[src/rtl/vga_out_pipe.sv]
// vga_out_pipe: VGA pixel output stage. Gates colour to the active window,
// applies pass/bars/fill/blank modes latched at frame start, and delays
// colour, HS, VS and the frame-start pulse by PIPE_DEPTH clocks.
// Ports: VGA_CLK, RESET (async, active-low), SYNC_COLOR, Current_X/Y,
//        iHS/iVS, iVGA_R/G/B, iMODE, iFILL -> oVGA_R/G/B, oHS, oVS,
//        oFRAME_START, oFRAME_CNT.
// Optional: define VGA_OUT_PIPE_CROSSHAIR_EN to add iCH_X/iCH_Y/iCH_ON
//           and a full-scale crosshair overlay.
module vga_out_pipe #(
    parameter int COLOR_W       = 4,
    parameter int COORD_W       = 11,
    parameter int X_MIN         = 1,
    parameter int Y_MIN         = 1,
    parameter int H_ACTIVE      = 640,
    parameter int V_ACTIVE      = 480,
    parameter int PIPE_DEPTH    = 2,
    parameter int VS_ACTIVE_LOW = 1,
    parameter int FCNT_W        = 8
) (
    input  logic                   VGA_CLK,
    input  logic                   RESET,
    input  logic                   SYNC_COLOR,
    input  logic [COORD_W-1:0]     Current_X,
    input  logic [COORD_W-1:0]     Current_Y,
    input  logic                   iHS,
    input  logic                   iVS,
    input  logic [COLOR_W-1:0]     iVGA_R,
    input  logic [COLOR_W-1:0]     iVGA_G,
    input  logic [COLOR_W-1:0]     iVGA_B,
    input  logic [1:0]             iMODE,
    input  logic [3*COLOR_W-1:0]   iFILL,
`ifdef VGA_OUT_PIPE_CROSSHAIR_EN
    input  logic [COORD_W-1:0]     iCH_X,
    input  logic [COORD_W-1:0]     iCH_Y,
    input  logic                   iCH_ON,
`endif
    output logic [COLOR_W-1:0]     oVGA_R,
    output logic [COLOR_W-1:0]     oVGA_G,
    output logic [COLOR_W-1:0]     oVGA_B,
    output logic                   oHS,
    output logic                   oVS,
    output logic                   oFRAME_START,
    output logic [FCNT_W-1:0]      oFRAME_CNT
);

    localparam int CW1 = COORD_W + 1;
    localparam int BAR_W = H_ACTIVE / 8;
    localparam logic SYNC_IDLE = (VS_ACTIVE_LOW != 0) ? 1'b1 : 1'b0;
    localparam logic [CW1-1:0] X_LO = CW1'(X_MIN);
    localparam logic [CW1-1:0] X_HI = CW1'(X_MIN + H_ACTIVE);
    localparam logic [CW1-1:0] Y_LO = CW1'(Y_MIN);
    localparam logic [CW1-1:0] Y_HI = CW1'(Y_MIN + V_ACTIVE);
    localparam logic [COORD_W-1:0] BAR_LAST = COORD_W'(BAR_W - 1);

    typedef struct packed {
        logic [COLOR_W-1:0] r;
        logic [COLOR_W-1:0] g;
        logic [COLOR_W-1:0] b;
        logic               hs;
        logic               vs;
        logic               fs;
    } stage_t;

    localparam stage_t STAGE_RST = '{
        r: '0, g: '0, b: '0, hs: SYNC_IDLE, vs: SYNC_IDLE, fs: 1'b0
    };

    logic                 vs_prev_q, vs_prev_d;
    logic [1:0]           mode_q, mode_d;
    logic [3*COLOR_W-1:0] fill_q, fill_d;
    logic [COORD_W-1:0]   col_q, col_d;
    logic [2:0]           bar_q, bar_d;
    logic [FCNT_W-1:0]    fcnt_q, fcnt_d;
    stage_t               pipe_q [PIPE_DEPTH];
    stage_t               pipe_d [PIPE_DEPTH];

`ifdef VGA_OUT_PIPE_CROSSHAIR_EN
    logic [COORD_W-1:0]   ch_x_q, ch_x_d;
    logic [COORD_W-1:0]   ch_y_q, ch_y_d;
    logic                 ch_on_q, ch_on_d;
`endif

    logic                 vs_on;
    logic                 frame_start;
    logic [1:0]           eff_mode;
    logic [3*COLOR_W-1:0] eff_fill;
    logic [CW1-1:0]       x_ext, y_ext;
    logic                 visible;
    logic                 at_xmin;
    logic [2:0]           cur_bar;
    logic [COORD_W-1:0]   cur_col;
    logic [2:0]           bar_rgb;
    logic [COLOR_W-1:0]   pix_r, pix_g, pix_b;
    stage_t               st0;

    always_comb begin
        vs_on       = (iVS != SYNC_IDLE);
        frame_start = vs_on && !vs_prev_q;
        vs_prev_d   = vs_on;

        // A frame-start pixel already uses the newly selected mode.
        eff_mode = frame_start ? iMODE : mode_q;
        eff_fill = frame_start ? iFILL : fill_q;
        mode_d   = eff_mode;
        fill_d   = eff_fill;

        x_ext   = {1'b0, Current_X};
        y_ext   = {1'b0, Current_Y};
        visible = SYNC_COLOR
                  && (x_ext >= X_LO) && (x_ext < X_HI)
                  && (y_ext >= Y_LO) && (y_ext < Y_HI);

        // Bar position restarts on the first column of every line.
        at_xmin = (x_ext == X_LO);
        cur_bar = at_xmin ? 3'd0 : bar_q;
        cur_col = at_xmin ? '0 : col_q;
        col_d   = cur_col;
        bar_d   = cur_bar;
        if (visible) begin
            if (cur_col == BAR_LAST) begin
                col_d = '0;
                if (cur_bar != 3'd7) begin
                    bar_d = cur_bar + 3'd1;
                end
            end else begin
                col_d = cur_col + COORD_W'(1);
            end
        end
        // Bar i lights the channels set in (7 - i), i.e. ~i.
        bar_rgb = ~cur_bar;

        pix_r = '0;
        pix_g = '0;
        pix_b = '0;
        unique case (eff_mode)
            2'b00: begin
                pix_r = iVGA_R;
                pix_g = iVGA_G;
                pix_b = iVGA_B;
            end
            2'b01: begin
                pix_r = {COLOR_W{bar_rgb[2]}};
                pix_g = {COLOR_W{bar_rgb[1]}};
                pix_b = {COLOR_W{bar_rgb[0]}};
            end
            2'b10: begin
                pix_r = eff_fill[3*COLOR_W-1:2*COLOR_W];
                pix_g = eff_fill[2*COLOR_W-1:COLOR_W];
                pix_b = eff_fill[COLOR_W-1:0];
            end
            2'b11: begin
                pix_r = '0;
                pix_g = '0;
                pix_b = '0;
            end
        endcase

`ifdef VGA_OUT_PIPE_CROSSHAIR_EN
        ch_x_d  = frame_start ? iCH_X  : ch_x_q;
        ch_y_d  = frame_start ? iCH_Y  : ch_y_q;
        ch_on_d = frame_start ? iCH_ON : ch_on_q;
        if (ch_on_d && (eff_mode != 2'b11)
            && ((Current_X == ch_x_d) || (Current_Y == ch_y_d))) begin
            pix_r = '1;
            pix_g = '1;
            pix_b = '1;
        end
`endif

        st0    = STAGE_RST;
        st0.r  = visible ? pix_r : '0;
        st0.g  = visible ? pix_g : '0;
        st0.b  = visible ? pix_b : '0;
        st0.hs = iHS;
        st0.vs = iVS;
        st0.fs = frame_start;

        pipe_d[0] = st0;
        for (int i = 1; i < PIPE_DEPTH; i++) begin
            pipe_d[i] = pipe_q[i-1];
        end

        // Count the frame on the edge its pulse reaches the output.
        fcnt_d = fcnt_q
                 + {{(FCNT_W-1){1'b0}}, pipe_d[PIPE_DEPTH-1].fs};
    end

    always_ff @(posedge VGA_CLK or negedge RESET) begin
        if (!RESET) begin
            vs_prev_q <= 1'b0;
            mode_q    <= 2'b00;
            fill_q    <= '0;
            col_q     <= '0;
            bar_q     <= 3'd0;
            fcnt_q    <= '0;
            for (int i = 0; i < PIPE_DEPTH; i++) begin
                pipe_q[i] <= STAGE_RST;
            end
`ifdef VGA_OUT_PIPE_CROSSHAIR_EN
            ch_x_q    <= '0;
            ch_y_q    <= '0;
            ch_on_q   <= 1'b0;
`endif
        end else begin
            vs_prev_q <= vs_prev_d;
            mode_q    <= mode_d;
            fill_q    <= fill_d;
            col_q     <= col_d;
            bar_q     <= bar_d;
            fcnt_q    <= fcnt_d;
            pipe_q    <= pipe_d;
`ifdef VGA_OUT_PIPE_CROSSHAIR_EN
            ch_x_q    <= ch_x_d;
            ch_y_q    <= ch_y_d;
            ch_on_q   <= ch_on_d;
`endif
        end
    end

    assign oVGA_R       = pipe_q[PIPE_DEPTH-1].r;
    assign oVGA_G       = pipe_q[PIPE_DEPTH-1].g;
    assign oVGA_B       = pipe_q[PIPE_DEPTH-1].b;
    assign oHS          = pipe_q[PIPE_DEPTH-1].hs;
    assign oVS          = pipe_q[PIPE_DEPTH-1].vs;
    assign oFRAME_START = pipe_q[PIPE_DEPTH-1].fs;
    assign oFRAME_CNT   = fcnt_q;

endmodule

[config.mk]
export PLATFORM = asap7
export DESIGN_NAME = vga_out_pipe
export DESIGN_NICKNAME = d
export VERILOG_FILES = /design/src/rtl/vga_out_pipe.sv
export SDC_FILE = /design/constraint.sdc
export NUM_CORES = 1
export LEC_CHECK = 0
export BUFFER_PORTS_ARGS = -buffer_cell BUFx2_ASAP7_75t_R
export CORE_MARGIN = 1.2
export CORE_UTILIZATION = 60
export CORNER = WC
export CTS_CLUSTER_DIAMETER = 20
export DETAILED_ROUTE_END_ITERATION = 10
export GPL_TIMING_DRIVEN = 0
export HOLD_SLACK_MARGIN = 5.0
export PLACE_DENSITY = 0.91
export SYNTH_ARGS = -nofsm -noshare
export SYNTH_HDL_FRONTEND = slang
export SYNTH_SLANG_ARGS = --single-unit
[constraint.sdc]
# times in ps, capacitances in fF
create_clock -name VGA_CLK -period 830 [get_ports VGA_CLK]
set_input_delay 166 -clock VGA_CLK [delete_from_list [all_inputs] [get_ports VGA_CLK]]
set_output_delay 166 -clock VGA_CLK [all_outputs]
set_load 10 [all_outputs]
==> results of run 1 <==
[metal layers]
layer  GRT usage (%)  vias to the layer above
M7                 0                        -
M6                 0                        0
M5              4.09                        0
M4              3.11                       52
M3              17.6                      239
M2              17.7                     1754
M1                 -                     1264
[cells in the final DEF (no fill, tap or decap), drive strengths merged, types with 8 or more instances in the layout]
cell type,n
TIEHI,67
DFFASRHQN,67
AND4,8
BUF,104
OR3,22
OA21,32
NOR2,8
AND2,13
INV,69
AO22,12
XNOR2,9
[final cells by class]
type                            instances  area, um2  area share [%]
Sequential cell                        67       25.4            42.4
Multi-Input combinational cell        163       17.7            29.6
Timing Repair Buffer                   77       6.12            10.2
Inverter                               67       2.93            4.89
Tie cell                               67       2.93            4.89
Tap cell                               64       1.87            3.11
Clock buffer                           14       1.49            2.48
Buffer                                 13       1.31            2.19
Clock inverter                          2      0.175           0.292
[how the worst max path moves through the flow]
stage | from | endpoint | slack, ps
after detailed placement | Current_Y[0] | pipe_d[7] | 261
after floorplan | Current_X[4] | col_q[4] | 303
after CTS | oFRAME_CNT[4] | oFRAME_CNT[4] | 355
after global routing | oFRAME_CNT[4] | oFRAME_CNT[4] | 336
after global placement | Current_Y[0] | pipe_d[12] | 265
final | Current_Y[0] | pipe_d[7] | 352
[where the power goes]
part / total, mW / internal, mW / switching (mW) / leakage (nW)
clock network: 0.0507 / 0.0246 / 0.0261 / 27.3
logic: 0.0585 / 0.0246 / 0.0335 / 412
registers: 0.0733 / 0.0664 / 0.00674 / 148
[registers in the layout, indices dropped and copies added (netlist names)]
name          count
bar_q             3
col_q            11
fill_q           12
mode_q            2
oFRAME_CNT        8
oFRAME_START      1
oHS               1
oVGA_B            4
oVGA_G            4
oVGA_R            4
oVS               1
pipe_d           15
vs_prev_q         1
[per-stage QoR]
| step | utilization, % | worst slack, ps | hold WS (ps) |
|---|---|---|---|
| after CTS | 78.8 | 355 | 53.5 |
| after global routing | 78.8 | 336 | 44.2 |
| after floorplan | - | 303 | 67.2 |
| final | 78.8 | 352 | 55.4 |
| after detailed placement | 76.6 | 261 | 67.9 |
| after global placement | 75.8 | 265 | 67.3 |
[synth_stat cells (5+ instances only)]
master | count | area share [%]
AND2x2 | 13 | 2.4
AND3x1 | 7 | 1.3
AND4x1 | 6 | 1.3
AND5x1 | 5 | 1.2
AO21x1 | 7 | 1.3
AO22x1 | 12 | 3.3
BUFx2 | 6 | 0.92
DFFASRHQNx1 | 67 | 54
INVx1 | 67 | 6.2
NAND2x1 | 7 | 1.3
NOR2x1 | 8 | 1.5
OA21x2 | 32 | 6.9
OR3x1 | 22 | 4.1
XNOR2x2 | 6 | 2.0
[cell families (layout without fill, tap and decap cells)]
kind of cell              Yosys count  in the layout
xor gates and xnor gates           10             10
and+or+nand+nor                    87             87
DFF                                67             67
AOI/OAI and AO/OA                  66             66
buffers and inverters              80            173
other                               1             67
==> metrics.yaml, run 1 <==
status:
  run_status: "finished, final reports clean"
synth:
  avgSynthCellArea_um2: 0.152
  synth_compound_area_share_pct: 15.8
  synth_ff_type: "DFFASRHQNx1"
  syn_inst: 311
  ys_ff_latch: 67
  synth_xor_area_share_pct: 3.47
  synthArstFlopShare_pct: 100
  synth.distinct_cells: 35
  synth_comb_area_leader: "simple AND/OR/NAND/NOR gates"
  ys_seq_area_share_pct: 53.6
  ys_warn_count: 1
  synth-simple-area-share_pct: 18.1
  synth_fa_ha_area_share_pct: 0
  synthesis.area_um2: 47.4
sta:
  relSlewSlack_pct: 70.7
  finalSetupTns_ps: 0
  grt_setup_unrepaired: "no"
  fmax_mhz: 2090
  skew_ps: 10.6
  finalHoldViolations: 0
  setup_viol: 0
  period_minus_slack_ps: 478
  slew_violations: 0
  tightestPinTransition_ps: 93.8
  finalCritPeriodShare_pct: 57.6
setup_path:
  reg2reg_setup_slack_ps: 410
  critPathArrivalTime_ps: 541
  critical_path.top_delay_family: "simple AND/OR/NAND/NOR gates"
  crit_fanout: 10
  r2r_start: "col_q[0]"
  rr_endpoint: "col_q[7]"
  cpPeakStageDelay_ps: 94
  end_kind: "flip-flop"
  required_ps: 893
  cp_slowest_cell: "OR5x1"
  crit_chain: "BUFx2, OR5x1, NAND2x1, AND5x1, BUFx8, BUFx3, OA21x2"
  criticalPathCategory: "in2reg"
  cp_num_cells: 7
  reg2regPathDepth: 6
  crit_path_start_kind: "input pin"
  path_buf_inv: 3
clock_network:
  postCtsHoldBufs: 0
  clock-root-buffer: "BUFx2"
  cts_setup_buffers: 0
  worstSkewPairLatency_ps: 95
  clock-sinks: 67
  cts_buffers: 9
  clk_pin_slew_ps: 52
  cts_resized: 0
  cts.path.max_buffers: 2
  cts_tree: "done"
  h-tree-depth: 3
detailed_routing:
  postRouteAntennaNets: 0
  dr.pass1.iters: 4
  wl_m4_um: 100
  drc: 0
  num_vias: 3309
  top_layer: "M5"
  m2_length_um: 275
  wirelength_um: 850
  dr_wl_m3_um: 422
  vias_per_cell: 6.20
  drt_iter0_markers: 113
  avgRoutedWirePerCell_um: 1.59
power:
  power_leakage_nw: 586
  power_uw: 182
  powerDensity_nw_per_um2: 3040
  ir_drop_uv: 1260
cells_and_area:
  fin_area_um2: 60.0
  n_antenna_cell: 0
  fin_cells: 534
  area_growth_pct: 26.4
  n_fill_cell: 361
  layout-drive-gt1-share_pct: 36.0
  layout.nets: 518
global_routing:
  overflow: 0
  grt_pass1_vias: 3336
  gr-usage-all-layers_pct: 8.66
  grt_max_degree: 32
  grt_pass1_wl_mm: 1.42
placed_design:
  gp_congestion: 0.617
  io_buffers: 75
  placed_cell_area_um2: 58.3
  dp_hpwl_um: 676
  dp_cells: 518
floorplan:
  row_count: 32
  core_um2: 76.0
  ioPinCount: 76
  initial_core_util_pct: 62.3
  dieArea_um2: 127
  dieHeight_um: 11.3
  die_w_um: 11.3
run:
  maxCapViolCount: 0
min_path:
  worstHoldPathType: "in2async"
Note: power is estimated with default switching activity, not from simulation.
==> inputs of run 2 (changes only) <==
--- a/config.mk
+++ b/config.mk
@@ -7,13 +7,13 @@
 export LEC_CHECK = 0
 export BUFFER_PORTS_ARGS = -buffer_cell BUFx2_ASAP7_75t_R
 export CORE_MARGIN = 1.2
-export CORE_UTILIZATION = 60
+export CORE_UTILIZATION = 50
 export CORNER = WC
 export CTS_CLUSTER_DIAMETER = 20
 export DETAILED_ROUTE_END_ITERATION = 10
 export GPL_TIMING_DRIVEN = 0
 export HOLD_SLACK_MARGIN = 5.0
-export PLACE_DENSITY = 0.91
+export PLACE_DENSITY = 0.82
 export SYNTH_ARGS = -nofsm -noshare
 export SYNTH_HDL_FRONTEND = slang
 export SYNTH_SLANG_ARGS = --single-unit
==> constraint.sdc (replaced) <==
# times in ps, capacitances in fF
create_clock -name VGA_CLK -period 397 [get_ports VGA_CLK]
set_input_delay 79.4 -clock VGA_CLK [delete_from_list [all_inputs] [get_ports VGA_CLK]]
set_output_delay 79.4 -clock VGA_CLK [all_outputs]
set_load 10 [all_outputs]
==> run 2 against run 1 <==
Effect of this change:
- the flow now finishes with violations (setup timing)
- utilization is 11 points lower
- global-route usage down 1.3 points
- count of clock-buffer cells in the layout shrank 1
- clock power is 96% higher
- largest power group unchanged
- highest routed layer unchanged
==> metrics.yaml, run 2 (synthesized netlist as in run 1, its figures left out) <==
run:
  maxCapViolCount: 0  # unchanged
placed_design:
  dp_slack_ps: -75.1  # was 261 ps
  gp_congestion: 0.552  # was 0.617
  io_buffers: 75  # unchanged
  dp_hpwl_um: 672  # was 676 um
  dp_cells: 524  # was 518
detailed_routing:
  dr.pass1.iters: 4  # unchanged
  dr_wl_m3_um: 428  # was 422 um
  vias_per_cell: 6.07  # was 6.20
  m2_length_um: 300  # was 275 um
  postRouteAntennaNets: 0  # unchanged
  avgRoutedWirePerCell_um: 1.56  # was 1.59 um
  wirelength_um: 871  # was 850 um
  drt_iter0_markers: 45  # was 113
  wl_m4_um: 69  # was 100 um
  num_vias: 3382  # was 3,309
  drc: 0  # unchanged
setup_path:
  cpPeakStageDelay_ps: 106  # was 94 ps
  reg2reg_setup_slack_ps: -0.4  # was 410 ps
  required_ps: 466  # was 893 ps
  end_kind: "flip-flop"  # unchanged
  crit_fanout: 5  # was 10
  critPathArrivalTime_ps: 467  # was 541 ps
  crit_chain: "AND3x1, AND5x1, AND3x2, AND4x1, OA21x2"  # was BUFx2, OR5x1, NAND2x1, AND5x1, BUFx8, BUFx3, OA21x2
  criticalPathCategory: "reg2reg"  # was in2reg
  crit_path_start_kind: "flip-flop"  # was input pin
  cp_slowest_cell: "DFFASRHQNx1"  # was OR5x1
cells_and_area:
  largest_register_ffs: 15  # unchanged
  fin_util_pct: 67.9  # was 78.8%
  fin_cells: 557  # was 534
  n_antenna_cell: 0  # unchanged
  layout-drive-gt1-share_pct: 39.6  # was 36.0%
  layout_commonest_cell: "BUFx2"  # unchanged
  layout.nets: 535  # was 518
  area_growth_pct: 30.7  # was 26.4%
  mostFrequentLayoutCells: "BUFx2 (98), DFFASRHQNx1 (67), TIEHIx1 (67)"  # was BUFx2 (90), INVx1 (67), DFFASRHQNx1 (67), TIEHIx1 (67), OA21x2 (32)
power:
  power_leakage_nw: 626  # was 586 nW
  powerDensity_nw_per_um2: 6190  # was 3040 nW/um2
  ir_drop_uv: 4040  # was 1260 uV
clock_network:
  clk_pin_slew_ps: 52  # about the same
  cts_tree: "done"  # unchanged
  worstSkewPairLatency_ps: 96  # was 95 ps
  clock-sinks: 67  # unchanged
  cts.path.max_buffers: 2  # unchanged
  h-tree-depth: 3  # unchanged
  cts_buffers: 9  # unchanged
  clock-root-buffer: "BUFx2"  # unchanged
sta:
  slew_violations: 0  # unchanged
  finalHoldViolations: 0  # unchanged
  fmax_mhz: 2520
  grt_setup_unrepaired: "yes"  # was no
  skew_ps: 10.2  # was 10.6 ps
  period_minus_slack_ps: 397
  setup_viol: 1  # was 0
  tightestPinTransition_ps: 104  # was 93.8 ps
  finalSetupTns_ps: -0.427  # was 0 ps
  setup_slack_ps: -0.427  # was 352 ps
  finalCritPeriodShare_pct: 100
  relSlewSlack_pct: 67.4  # was 70.7%
  whs_ps: 28.2  # was 55.4 ps
status:
  run_status: "finished with violations"  # was finished, final reports clean
  violations: "setup timing"
global_routing:
  grt_pass1_wl_mm: 1.44  # was 1.42 mm
  grt_pass1_vias: 3257  # was 3,336
  grt_max_degree: 28  # was 32
  overflow: 0  # unchanged
  gr-usage-all-layers_pct: 7.40  # was 8.66%
floorplan:
  ioPinCount: 76  # unchanged
  dieHeight_um: 12.1  # was 11.3 um
  initial_core_util_pct: 51.9  # was 62.3%
  dieArea_um2: 147  # was 127 um2
  row_count: 35  # was 32
  die_w_um: 12.1  # was 11.3 um
  core_um2: 91.3  # was 76.0 um2
min_path:
  worstHoldPathType: "in2reg"  # was in2async
==> run 2: area by class of cell <==
class | instances | area [um2]
multi-input cells | 163 | 18.1
fillers | 490 | 29.4
well taps | 70 | 2.04
clock inverters | 3 | 0.233
flip-flops and latches | 67 | 25.4
tie cells | 67 | 2.93
repair buffers | 94 | 7.44
inverters | 67 | 2.95
clock buffers | 13 | 1.28
plain buffers | 13 | 1.57
==> run 2: worst max-delay path: cells and delay by family, from the launching register on <==
kind	cells	cell delay [ps]
and+or+nand+nor	4	233
DFF	1	106
AOI/OAI and AO/OA	1	32
==> run 2: report_power, final <==
group / switching (mW) / internal (mW)
Combinational: 0.0737 / 0.0584
Sequential: 0.0126 / 0.139
Clock: 0.0554 / 0.0439
==> run 2: metal layers <==
layer,GRT usage (%),share of wire [%],vias to the layer above
M2,16.1,34,1821
M1,-,-,1298
M6,0,0,0
M3,14.3,49,198
M7,0,0,-
M5,4.82,8.4,0
M4,1.44,7.9,65
==> run 2: repair_timing <==
item                                    in CTS  in global routing
cloned                                       0                  0
hold buffers                                 6                  1
gates resized for setup                      3                  7
pin swaps                                    2                  3
setup buffers                                4                  6
endpoints found under the setup margin      17                 18
endpoints found under the hold margin       17                  1
==> run 2: worst paths after layout <==
check	start	to	cells after the start
max	col_q[8]	bar_q[2]	5
min	iHS	pipe_d[2]	3
max reg2reg	col_q[8]	bar_q[2]	5
min reg2reg	pipe_d[13]	oVGA_R[2]	1
max in group asynchronous	RESET	oHS	5
min in group asynchronous	RESET	pipe_d[1]	4
==> run 2: metrics by stage <==
step / power [mW] / instance area (um2)
2_1_floorplan: 0.251 / 50.8
4_1_cts: 0.381 / 61.3
5_1_grt: 0.397 / 62.0
6_report: 0.383 / 62.0
3_3_place_gp: 0.276 / 58.3
3_5_place_dp: 0.279 / 59.0
==> inputs of run 3 (changes only) <==
--- a/config.mk
+++ b/config.mk
@@ -7,13 +7,12 @@
 export LEC_CHECK = 0
 export BUFFER_PORTS_ARGS = -buffer_cell BUFx2_ASAP7_75t_R
 export CORE_MARGIN = 1.2
-export CORE_UTILIZATION = 50
+export CORE_UTILIZATION = 34
 export CORNER = WC
 export CTS_CLUSTER_DIAMETER = 20
 export DETAILED_ROUTE_END_ITERATION = 10
 export GPL_TIMING_DRIVEN = 0
 export HOLD_SLACK_MARGIN = 5.0
-export PLACE_DENSITY = 0.82
 export SYNTH_ARGS = -nofsm -noshare
 export SYNTH_HDL_FRONTEND = slang
 export SYNTH_SLANG_ARGS = --single-unit
==> run 3 against run 2 <==
Effect of this change:
- power increased by 5.2%
- the run now ends clean
- largest cell class unchanged
- utilization decreased by 22 points
- global-route usage decreased by 1.6 points
==> metrics.yaml, run 3 (synthesized netlist as in run 1, its figures left out) <==
floorplan:
  dieArea_um2: 202  # was 147 um2
  initial_core_util_pct: 34.9  # was 51.9%
  dieHeight_um: 14.2  # was 12.1 um
  core_um2: 136  # was 91.3 um2
  row_count: 43  # was 35
  die_w_um: 14.2  # was 12.1 um
  ioPinCount: 76  # unchanged
global_routing:
  grt_pass1_vias: 3250  # was 3,257
  grt_max_degree: 29  # was 28
  grt_pass1_wl_mm: 1.46  # was 1.44 mm
  overflow: 0  # unchanged
  gr-usage-all-layers_pct: 5.77  # was 7.40%
power:
  p_int_uw: 258  # was 241 uW
  power_leakage_nw: 624  # was 626 nW
  comb_power_share_pct: 32.7  # was 34.6%
  p_sw_uw: 145  # was 142 uW
  seqPwrFrac_pct: 37.7  # was 39.5%
  ir_drop_uv: 2010  # was 4040 uV
  powerDensity_nw_per_um2: 6470  # was 6190 nW/um2
  p_sw_share_pct: 35.9  # was 37.0%
  pwr-share-clk_pct: 29.6  # was 25.9%
cells_and_area:
  n_fill_cell: 732  # was 490
  largest_register_ffs: 15  # unchanged
  fin_util_pct: 45.8  # was 67.9%
  layout-drive-gt1-share_pct: 38.6  # was 39.6%
  mostFrequentLayoutCells: "BUFx2 (85), DFFASRHQNx1 (67), TIEHIx1 (67)"  # was BUFx2 (98), DFFASRHQNx1 (67), TIEHIx1 (67)
  fin_area_um2: 62.3  # was 62.0 um2
  area_growth_pct: 31.5  # was 30.7%
  layout_commonest_cell: "BUFx2"  # unchanged
  layout.nets: 530  # was 535
  n_antenna_cell: 0  # unchanged
  fin_cells: 568  # was 557
detailed_routing:
  vias_per_cell: 5.80  # was 6.07
  dr_wl_m3_um: 440  # was 428 um
  avgRoutedWirePerCell_um: 1.62  # was 1.56 um
  wl_m4_um: 71  # was 69 um
  postRouteAntennaNets: 0  # unchanged
  drt_iter0_markers: 66  # was 45
  num_vias: 3292  # was 3,382
  m2_length_um: 327  # was 300 um
  drc: 0  # unchanged
  dr.pass1.iters: 3  # was 4
  wirelength_um: 918  # was 871 um
sta:
  skew_ps: 5.88  # was 10.2 ps
  finalCritPeriodShare_pct: 97.8  # was 100%
  grt_setup_unrepaired: "yes"  # unchanged
  finalHoldViolations: 0  # unchanged
  relSlewSlack_pct: 63.4  # was 67.4%
  tightestPinTransition_ps: 117  # was 104 ps
  fmax_mhz: 2580  # was 2520 MHz
  slew_violations: 0  # unchanged
  period_minus_slack_ps: 388  # was 397 ps
  setup_viol: 0  # was 1
clock_network:
  clk_pin_slew_ps: 33  # was 52 ps
  cts.path.max_buffers: 2  # unchanged
  cts_tree: "done"  # unchanged
  cts_buffers: 9  # unchanged
  h-tree-depth: 3  # unchanged
  worstSkewPairLatency_ps: 91  # was 96 ps
  clock-sinks: 67  # unchanged
  clock-root-buffer: "BUFx4"  # was BUFx2
placed_design:
  dp_cells: 540  # was 524
  io_buffers: 75  # unchanged
  placed_cell_area_um2: 59.4  # was 59.0 um2
  gp_congestion: 0.529  # was 0.552
  dp_hpwl_um: 706  # was 672 um
run:
  maxCapViolCount: 0  # unchanged
status:
  run_status: "finished, final reports clean"  # was finished with violations
setup_path:
  critPathLaunch: "col_q[2]"  # was col_q[8]
  crit_path_start_kind: "flip-flop"  # unchanged
  end_kind: "flip-flop"  # unchanged
  required_ps: 460  # was 466 ps
  critPathArrivalTime_ps: 451  # was 467 ps
  r2r_start: "col_q[2]"  # was col_q[8]
  crit_fanout: 7  # was 5
  criticalPathCategory: "reg2reg"  # unchanged
min_path:
  worstHoldPathType: "in2reg"  # unchanged
  min_from: "iHS"  # unchanged
run 3: metrics by stage:
step | power [mW] | setup TNS [ps] | hold slack (ps) | setup slack [ps]
2_1_floorplan | 0.251 | -226 | 36.6 | -35.5
3_3_place_gp | 0.277 | -1240 | 67.4 | -71.6
3_5_place_dp | 0.280 | -1264 | 68.2 | -72.5
4_1_cts | 0.404 | 0 | 9.19 | 0.590
5_1_grt | 0.419 | -1.53 | 5.63 | -0.794
6_report | 0.404 | 0 | 12.0 | 8.71
run 3: path summary, 6_finish.rpt:
check | end | depth (start not counted) | slack [ps]
max in group asynchronous | oFRAME_CNT[5] | 3 | 276
min reg2reg | oVGA_B[3] | 1 | 61
max reg2reg | col_q[7] | 6 | 9
min in group asynchronous | fill_q[2] | 2 | 14
max | col_q[7] | 6 | 9
min | pipe_d[2] | 2 | 12
run 3: routing by layer:
layer,track usage (%),up-vias
M1,-,1288
M2,11.6,1753
M3,11.3,185
M4,1.72,64
M5,3.80,2
M6,0,0
M7,0,-
run 3: cell type report:
| cell class | count | area (um2) | area share, % |
|---|---|---|---|
| Clock inverter | 4 | 0.350 | 0.561 |
| Buffer | 13 | 1.57 | 2.53 |
| Sequential cell | 67 | 25.4 | 40.7 |
| Clock buffer | 12 | 1.53 | 2.46 |
| Multi-Input combinational cell | 163 | 18.1 | 29.1 |
| Tie cell | 67 | 2.93 | 4.70 |
| Timing Repair Buffer | 89 | 6.98 | 11.2 |
| Tap cell | 86 | 2.51 | 4.02 |
| Inverter | 67 | 2.95 | 4.73 |
run 3: repair_timing:
| action | 4_1_cts | 5_1_grt |
|---|---|---|
| setup buffers | 4 | 5 |
| gates resized for setup | 1 | 4 |
| endpoints found under the hold margin | 17 | 0 |
| endpoints found under the setup margin | 15 | 12 |
| hold buffers | 3 | 0 |
run 3: power groups by stage:
stage	registers, mW	clock network (mW)	logic (mW)
detailed placement	0.157	0	0.123
CTS	0.152	0.122	0.130
global placement	0.156	0	0.120
floorplan	0.155	0	0.0962
global route	0.153	0.127	0.138
finish	0.152	0.120	0.132
run 3: worst max-delay path: stages (launching register included):
cell,delay [ps]
DFFASRHQNx1,101
OR3x1,57
NOR2x1,24
AND4x2,57
BUFx6f,32
AND5x1,62
AO21x1,27
